**config.mk**
```make
export PLATFORM = asap7
export DESIGN_NAME = seed_random_dealer
export DESIGN_NICKNAME = d
export VERILOG_FILES = /design/src/rtl/seed_random_pkg.sv /design/src/rtl/seed_random_lfsr.sv /design/src/rtl/seed_random_dealer.sv
export SDC_FILE = /design/constraint.sdc
export NUM_CORES = 1
export LEC_CHECK = 0
export BUFFER_PORTS_ARGS = -buffer_cell BUFx2_ASAP7_75t_R
export CAP_MARGIN = 20
export CORE_ASPECT_RATIO = 0.5
export CORE_UTILIZATION = 45
export CORNER = BC
export CTS_BUF_LIST = BUFx8_ASAP7_75t_R
export DETAILED_ROUTE_END_ITERATION = 16
export HOLD_SLACK_MARGIN = 8.0
export PLACE_DENSITY = 0.66
export SETUP_SLACK_MARGIN = 30.0
export SYNTH_ARGS = -nofsm -noshare
export SYNTH_HDL_FRONTEND = slang
export SYNTH_SLANG_ARGS = --single-unit
```
**constraint.sdc**
```tcl
# times in ps, capacitances in fF
create_clock -name clk_sr_i -period 450 [get_ports clk_sr_i]
set_input_delay 90 -clock clk_sr_i [delete_from_list [all_inputs] [get_ports clk_sr_i]]
set_output_delay 90 -clock clk_sr_i [all_outputs]
set_load 1 [all_outputs]
```
**src/rtl/seed_random_pkg.sv**
```systemverilog
// rtl/seed_random_pkg.sv - shared state encoding and LFSR defaults for the card dealer
package seed_random_pkg;

  localparam logic [1:0] IDLE = 2'd0;
  localparam logic [1:0] DRAW = 2'd1;
  localparam logic [1:0] SEND = 2'd2;

  typedef enum logic [1:0] {
    ST_IDLE = IDLE,
    ST_DRAW = DRAW,
    ST_SEND = SEND
  } state_e;

  localparam logic [15:0] DEFAULT_TAPS = 16'hB400;
  localparam logic [15:0] DEFAULT_SEED = 16'hACE1;

endpackage

```
**src/rtl/seed_random_lfsr.sv**
```systemverilog
// rtl/seed_random_lfsr.sv - free-running Galois LFSR, optional reload under SEED_RANDOM_RELOAD_EN
module seed_random_lfsr
  import seed_random_pkg::*;
#(
  parameter int unsigned       LFSR_W = 16,
  parameter logic [LFSR_W-1:0] TAPS   = LFSR_W'(DEFAULT_TAPS),
  parameter logic [LFSR_W-1:0] SEED   = LFSR_W'(DEFAULT_SEED),
  parameter int unsigned       CARD_W = 4
) (
  input  logic              clk_i,
  input  logic              rst_ni,
`ifdef SEED_RANDOM_RELOAD_EN
  input  logic [LFSR_W-1:0] seed_i,
  input  logic              seed_ld_i,
`endif
  output logic [CARD_W-1:0] sample_o
);

  logic [LFSR_W-1:0] lfsr_q, lfsr_d;

  always_comb begin
    lfsr_d = (lfsr_q >> 1) ^ (lfsr_q[0] ? TAPS : '0);
`ifdef SEED_RANDOM_RELOAD_EN
    // A zero seed would lock the register, so it falls back to SEED
    if (seed_ld_i) begin
      lfsr_d = (seed_i == '0) ? SEED : seed_i;
    end
`endif
  end

  always_ff @(posedge clk_i or negedge rst_ni) begin
    if (!rst_ni) begin
      lfsr_q <= SEED;
    end else begin
      lfsr_q <= lfsr_d;
    end
  end

  assign sample_o = lfsr_q[CARD_W-1:0];

endmodule

```
**src/rtl/seed_random_dealer.sv**
```systemverilog
// rtl/seed_random_dealer.sv - rejection-sampling card dealer with valid/ack handoff (SEED_RANDOM_RELOAD_EN adds seed reload)
module seed_random_dealer
  import seed_random_pkg::*;
#(
  parameter int unsigned       LFSR_W    = 16,
  parameter logic [LFSR_W-1:0] TAPS      = LFSR_W'(DEFAULT_TAPS),
  parameter logic [LFSR_W-1:0] SEED      = LFSR_W'(DEFAULT_SEED),
  parameter int unsigned       CARD_W    = 4,
  parameter int unsigned       CARD_MAX  = 13,
  parameter int unsigned       MAX_TRIES = 4,
  parameter int unsigned       CNT_W     = 8
) (
  input  logic              clk_sr_i,
  input  logic              rst_sr_i,
  input  logic              req_card_i,
  input  logic              ack_i,
`ifdef SEED_RANDOM_RELOAD_EN
  input  logic [LFSR_W-1:0] seed_i,
  input  logic              seed_ld_i,
`endif
  output logic [CARD_W-1:0] card_o,
  output logic              valid_o,
  output logic              forced_o,
  output logic [1:0]        state_o,
  output logic [CNT_W-1:0]  deal_cnt_o
);

  localparam int unsigned       TRY_W      = (MAX_TRIES > 1) ? $clog2(MAX_TRIES) : 1;
  localparam logic [TRY_W-1:0]  LAST_TRY   = TRY_W'(MAX_TRIES - 1);
  localparam logic [CARD_W-1:0] CARD_MAX_C = CARD_W'(CARD_MAX);

  state_e             state_q, state_d;
  logic [TRY_W-1:0]   tries_q, tries_d;
  logic [CARD_W-1:0]  card_q, card_d;
  logic               forced_q, forced_d;
  logic               valid_q, valid_d;
  logic [CNT_W-1:0]   deal_cnt_q, deal_cnt_d;
  logic [CARD_W-1:0]  sample;

  seed_random_lfsr #(
    .LFSR_W (LFSR_W),
    .TAPS   (TAPS),
    .SEED   (SEED),
    .CARD_W (CARD_W)
  ) u_lfsr (
    .clk_i     (clk_sr_i),
    .rst_ni    (rst_sr_i),
`ifdef SEED_RANDOM_RELOAD_EN
    .seed_i    (seed_i),
    .seed_ld_i (seed_ld_i),
`endif
    .sample_o  (sample)
  );

  always_comb begin
    state_d    = state_q;
    tries_d    = tries_q;
    card_d     = card_q;
    forced_d   = forced_q;
    deal_cnt_d = deal_cnt_q;
    case (state_q)
      ST_IDLE: begin
        if (req_card_i) begin
          state_d = ST_DRAW;
          tries_d = '0;
        end
      end
      ST_DRAW: begin
        if (sample != '0 && sample <= CARD_MAX_C) begin
          card_d   = sample;
          forced_d = 1'b0;
          state_d  = ST_SEND;
        end else if (tries_q == LAST_TRY) begin
          // Fold the out-of-range sample back into 1..CARD_MAX
          card_d   = (sample == '0) ? CARD_W'(1) : sample - CARD_MAX_C;
          forced_d = 1'b1;
          state_d  = ST_SEND;
        end else begin
          tries_d = tries_q + TRY_W'(1);
        end
      end
      ST_SEND: begin
        if (ack_i) begin
          deal_cnt_d = deal_cnt_q + CNT_W'(1);
          tries_d    = '0;
          state_d    = req_card_i ? ST_DRAW : ST_IDLE;
        end
      end
      default: state_d = ST_IDLE;
    endcase
    valid_d = (state_d == ST_SEND);
  end

  always_ff @(posedge clk_sr_i or negedge rst_sr_i) begin
    if (!rst_sr_i) begin
      state_q    <= ST_IDLE;
      tries_q    <= '0;
      card_q     <= '0;
      forced_q   <= 1'b0;
      valid_q    <= 1'b0;
      deal_cnt_q <= '0;
    end else begin
      state_q    <= state_d;
      tries_q    <= tries_d;
      card_q     <= card_d;
      forced_q   <= forced_d;
      valid_q    <= valid_d;
      deal_cnt_q <= deal_cnt_d;
    end
  end

  assign card_o     = card_q;
  assign valid_o    = valid_q;
  assign forced_o   = forced_q;
  assign state_o    = state_q;
  assign deal_cnt_o = deal_cnt_q;

endmodule

```
==> metrics, run 1 <==
placer congestion estimate=0.526; number of distinct library cells after synthesis=29; Yosys top cell area share=61.5%; clock root cell=BUFx8; routed vias/inst=5.54; HP Class=flip-flop to flip-flop; Crit-path slowest cell=DFFASRHQNx1; LEAKAGE=0.0111 uW; 1st-pass router iterations=2; Congestion Overflow GR=0; register area share after synthesis=61.5%; drt drc=0; RSZ-0062 raised after global routing=false; DR WL M3=132 um; Starting Density=46.9%; Internal Power=220 uW; FP Rows=17; TNS Setup=0 ps; synthesized netlist cell count=121; I/O pins=20; final number of setup-violating endpoints=0; first-pass GRT wire length=465 um; die span in y=6.75 um; ys async rst share=100%; ANT cells=0; dpl cells=202; Worst Tran Pin Value=116 ps; vias=1,163; post-CTS setup buffer count=0; maximum fanout along the worst path=8; final hold vios=0; mapped cell area=20.3 um2; filler instances=232; clock sink total=33; worst-skew pair later-pin latency=35 ps; crit path kind=flip-flop to output port; hpwl dp=212 um; Worst Setup Start Kind=flip-flop; GR Util All Layers=4.87%; Design Power=323 uW; final setup margin=229 ps; Clock Power Share=31.0%; TritonCTS Buffers=5; CTS tree=built; Mean Syn Cell Area=0.168 um2; CP max stage delay=61 ps; Sw Ratio=32.1%; largest net degree at the start of global routing=34; Layout Nets=179; Slew headroom=63.9%; max layer used=M5; number of buffers and inverters on the critical path=2; WL final=282 um; fin cells=210; pre-CTS setup slack=226 ps; fin. max-slew vios=0; max cap viols=0; area of the core=43.4 um2; yosys warns=1; layout cell share with drive strength beyond 1=29.5%; WL M4=21 um; Logic pwr share=31.3%; hold buffer count at CTS=0; Max Root-Sink Buffers=2; Die X=11.5 um; post-route ant nets=0; PwrDens=13,000 mW/mm2; DRT iter0 DRCs=27; die footprint=77.7 um2; Psw=104 uW; Flop pwr share=37.7%; CP arrival=131 ps; vias in the first global route=1,058; critical path endpoint category=output port; Max Fclk=4520 MHz; status=finished, final reports clean; maximum VDD drop=3.01 mV; top post-synthesis cells by count=DFFASRHQNx1 (33), INVx1 (31), OA21x2 (5), OR3x1 (5); predominant post-synthesis flop cell=DFFASRHQNx1; reg-to-reg setup timing slack=275 ps; Worst-path clk slew=11 ps; post-layout minimum cycle time=221 ps; Worst EP required=360 ps; area post-placement=23.8 um2; Synth-to-Final Area Change=22.8%; design area=25.0 um2; period utilization=49.2%; H-tree Lvls=2; crit path cell chain=INVx1 > BUFx2; main area contributors after synthesis=DFFASRHQNx1 (62%), INVx1 (6.7%), XNOR2x1 (2.6%), OA21x2 (2.5%), XNOR2x2 (2.4%); most numerous cell in the Yosys netlist=DFFASRHQNx1; routed wire length per instance=1.34 um; Port Buffers=19; M2 WL=114 um; flops & latches, synth=33; Top delay family on crit path=flip-flops; skew final=1.22 ps; post-cts gate resize count=0; top cell type by total area after synthesis=DFFASRHQNx1
[registers in the layout (all words and copies together), names as in the netlist]
signal and count:
state_o 2, u_lfsr.lfsr_q 16, tries_q 2, deal_cnt_o 8, forced_o 1, card_o 4
[power groups by stage]
stage	Clock (uW)	Sequential (uW)	Combinational [uW]
after floorplan	0	119	82.2
after global placement	0	124	101
after detailed placement	0	123	102
after CTS	102	122	102
after global routing	105	123	107
final	100	122	101
[metrics by stage]
step                util (%)  hold slack, ps
floorplan                  -            30.8
global placement        54.9            31.0
detailed placement      54.9            31.4
CTS                     57.5            31.4
global route            57.5            31.8
finish                  57.5            30.5
[kinds of logic after synthesis]
family	Yosys count	synth area share [%]
xor gates and xnor gates	9	7.32
AOI/OAI and AO/OA	19	11.0
buffers and inverters	35	8.18
and+or+nand+nor	24	11.8
DFF	33	61.5
other	1	0.215
[metal layers]
metal	vias up	global-route usage, %
M1	445	-
M2	649	10.7
M3	49	8.68
M4	20	2.14
M5	0	2.76
M6	0	0
M7	-	0
[layout make-up]
type                    count  area (um2)  area share (%)
well taps                  34       0.991            3.97
tie cells                  33        1.44            5.78
multi-input cells          52        6.11            24.5
flip-flops and latches     33        12.5            50.1
repair buffers             19        1.39            5.55
inverters                  31        1.36            5.43
clock inverters             2       0.117           0.467
clock buffers               6        1.05            4.21
[placed cells by master (no fill, tap or decap), types with 2 or more instances in the layout]
| cell | n |
|---|---|
| AND2x2 | 4 |
| OA211x2 | 2 |
| NOR2x1 | 2 |
| AO21x1 | 4 |
| OAI21x1 | 3 |
| AND4x1 | 2 |
| INVx1 | 32 |
| OR5x1 | 2 |
| TIEHIx1 | 33 |
| OR2x2 | 3 |
| BUFx2 | 19 |
| OR3x1 | 5 |
| OA21x2 | 5 |
| BUFx8 | 6 |
| XNOR2x2 | 3 |
| DFFASRHQNx1 | 33 |
| XNOR2x1 | 3 |
| XOR2x2 | 3 |
[final timing paths]
path / endpoint / start / cells past startpoint
min in group asynchronous: u_lfsr.lfsr_q[4] / rst_sr_i / 1
hold / removal: u_lfsr.lfsr_q[9] / u_lfsr.lfsr_q[10] / 1
max in group asynchronous: u_lfsr.lfsr_q[15] / rst_sr_i / 1
hold reg to reg: u_lfsr.lfsr_q[9] / u_lfsr.lfsr_q[10] / 1
setup / recovery: valid_o / state_o[1] / 2
setup reg to reg: deal_cnt_o[7] / state_o[0] / 4
(Power assumes the default switching activity.)
==> run 2, diff against run 1 <==
PLACE_DENSITY = 0.69   (was 0.66)
clock period = 200 ps   (was 450 ps; I/O delays follow)
==> run 2 against run 1 <==
  * Clock skew rose by 0.59 ps
  * Hold slack got worse by 9.3 ps
  * Combinational power rose by 140%
  * Setup slack got worse by 200 ps
  * Routed wire length fell by 0.35%
  * Sequential cell count did not move
  * Cell count rose by 1.9%
  * Non-clock buffer count rose by 4
  * Via count rose by 1.4%
  * Sequential power rose by 120%
  * Clock-buffer cell count did not move
  * Critical path type is now flip-flop to flip-flop
==> metrics, run 2 (synthesis gave the netlist of run 1 again) <==
status=finished, final reports clean (unchanged); critical path endpoint category=flip-flop (was output port); Max Fclk=5990 MHz; Worst Hold End=state_o[0] (was u_lfsr.lfsr_q[9]); Worst Setup Start Kind=flip-flop (unchanged); Max Root-Sink Buffers=2 (unchanged); maximum VDD drop=7.23 mV (was 3.01 mV); WL final=281 um (was 282 um); GR Util All Layers=4.80% (was 4.87%); largest net degree at the start of global routing=34 (unchanged); 1st-pass router iterations=2 (unchanged); Port Buffers=19 (unchanged); max reg flops=16 (unchanged); Worst Tran Pin Value=112 ps (was 116 ps); area of the core=43.4 um2 (unchanged); Die X=11.5 um (unchanged); Hold Startpoint=req_card_i (was u_lfsr.lfsr_q[10]); final number of setup-violating endpoints=0 (unchanged); I/O pins=20 (unchanged); vias in the first global route=1,067 (was 1,058); crit path kind=flip-flop to flip-flop (was flip-flop to output port); reg-to-reg setup timing slack=33 ps (was 275 ps); placer congestion estimate=0.544 (was 0.526); HP Class=input pin to flip-flop (was flip-flop to flip-flop); final hold vios=0 (unchanged); TritonCTS Buffers=5 (unchanged); Worst-path clk slew=11 ps (about the same); period utilization=83.5%; routed wire length per instance=1.31 um (was 1.34 um); hpwl dp=207 um (was 212 um); Worst EP required=221 ps (was 360 ps); Layout Nets=183 (was 179); drt drc=0 (unchanged); die span in y=6.75 um (unchanged); Starting Density=46.9% (unchanged); H-tree Lvls=2 (unchanged); die footprint=77.7 um2 (unchanged); fin. max-slew vios=0 (unchanged); Min Hold Slack=21.2 ps (was 30.5 ps); Reg2Reg Depth=4 (unchanged); max cap viols=0 (unchanged); most frequent cells in the layout=DFFASRHQNx1 (33), TIEHIx1 (33), INVx1 (31) (was DFFASRHQNx1 (33), TIEHIx1 (33), INVx1 (32)); LEAKAGE=0.0117 uW (was 0.0111 uW); Biggest register=u_lfsr.lfsr_q (unchanged); RSZ-0062 raised after global routing=true (was false); CP arrival=188 ps (was 131 ps); DRT iter0 DRCs=65 (was 27); Synth-to-Final Area Change=24.6% (was 22.8%); CTS tree=built (unchanged); clock root cell=BUFx8 (unchanged); clock sink total=33 (unchanged); vias=1,179 (was 1,163); maximum fanout along the worst path=4 (was 8); FP Rows=17 (unchanged); TNS Setup=0 ps (unchanged); routed vias/inst=5.51 (was 5.54); WHS Path Cells=2 (was 1); Congestion Overflow GR=0 (unchanged); worst-skew pair later-pin latency=35 ps (about the same); RR Endpoint=deal_cnt_o[7] (unchanged); PwrDens=29,200 mW/mm2 (was 13,000 mW/mm2); post-route ant nets=0 (unchanged); skew final=1.81 ps (was 1.22 ps); post-layout minimum cycle time=167 ps; Slew headroom=65.1% (was 63.9%); ANT cells=0 (unchanged); first-pass GRT wire length=471 um (was 465 um); layout cell share with drive strength beyond 1=31.7% (was 29.5%); reg-to-reg critical path startpoint=state_o[0] (unchanged)
[run 2: cell count changes in the layout (fill, tap and decap cells not counted)]
cell   change
INVx1      -1
BUFx3      +4
INVx2      +1
[run 2: cell type report]
cell class | count | area (um2)
tie cells | 33 | 1.44
clock inverters | 2 | 0.117
well taps | 34 | 0.991
multi-input cells | 52 | 6.11
fillers | 224 | 18.1
repair buffers | 23 | 1.74
inverters | 31 | 1.37
clock buffers | 6 | 1.05
flip-flops and latches | 33 | 12.5
[run 2: worst max-delay path by stage]
| stage | from | end | slack (ps) | depth (start not counted) |
|---|---|---|---|---|
| floorplan | state_o[0] | deal_cnt_o[7] | 33 | 4 |
| global placement | ack_i | deal_cnt_o[7] | 27 | 5 |
| detailed placement | ack_i | deal_cnt_o[7] | 27 | 5 |
| CTS | state_o[0] | deal_cnt_o[7] | 30 | 4 |
| global route | state_o[0] | deal_cnt_o[7] | 28 | 4 |
| finish | state_o[0] | deal_cnt_o[7] | 33 | 4 |
[run 2: through the flow]
step           utilization, %  cell area [um2]  power, uW  instances  worst slack (ps)
2_1_floorplan               -             21.7        453        153              33.3
3_3_place_gp             55.3             24.0        510        204              27.3
3_5_place_dp             55.3             24.0        513        204              26.6
4_1_cts                  58.0             25.2        740        212              29.8
5_1_grt                  58.4             25.3        764        214              28.3
6_report                 58.4             25.3        739        214              33.0
[run 2: repair_timing]
| action | 4_1_cts | 5_1_grt |
|---|---|---|
| hold buffers | 0 | 0 |
| pin swaps | 1 | 3 |
| setup buffers | 0 | 2 |
| resized for setup | 1 | 0 |
| endpoints found under the setup margin | 4 | 4 |
[run 2: where the power goes]
part           internal [uW]  switching (uW)  leakage [uW]
logic                    127             115       0.00721
registers                235            35.7       0.00349
clock network            139            87.6      0.000978
[run 2: metal layers]
metal | routed length, um | GRT usage, % | vias to the layer above
M5 | 15 | 2.05 | 0
M6 | 0 | 0 | 0
M1 | - | - | 454
M7 | 0 | 0 | -
M2 | 120 | 11.1 | 663
M4 | 16 | 2.03 | 20
M3 | 128 | 8.55 | 42
[run 2: critical path, cell delays in order (launching register included)]
cell	delay, ps
DFFASRHQNx1	55
NAND2x2	12
OR5x1	38
OR5x1	37
XNOR2x1	10
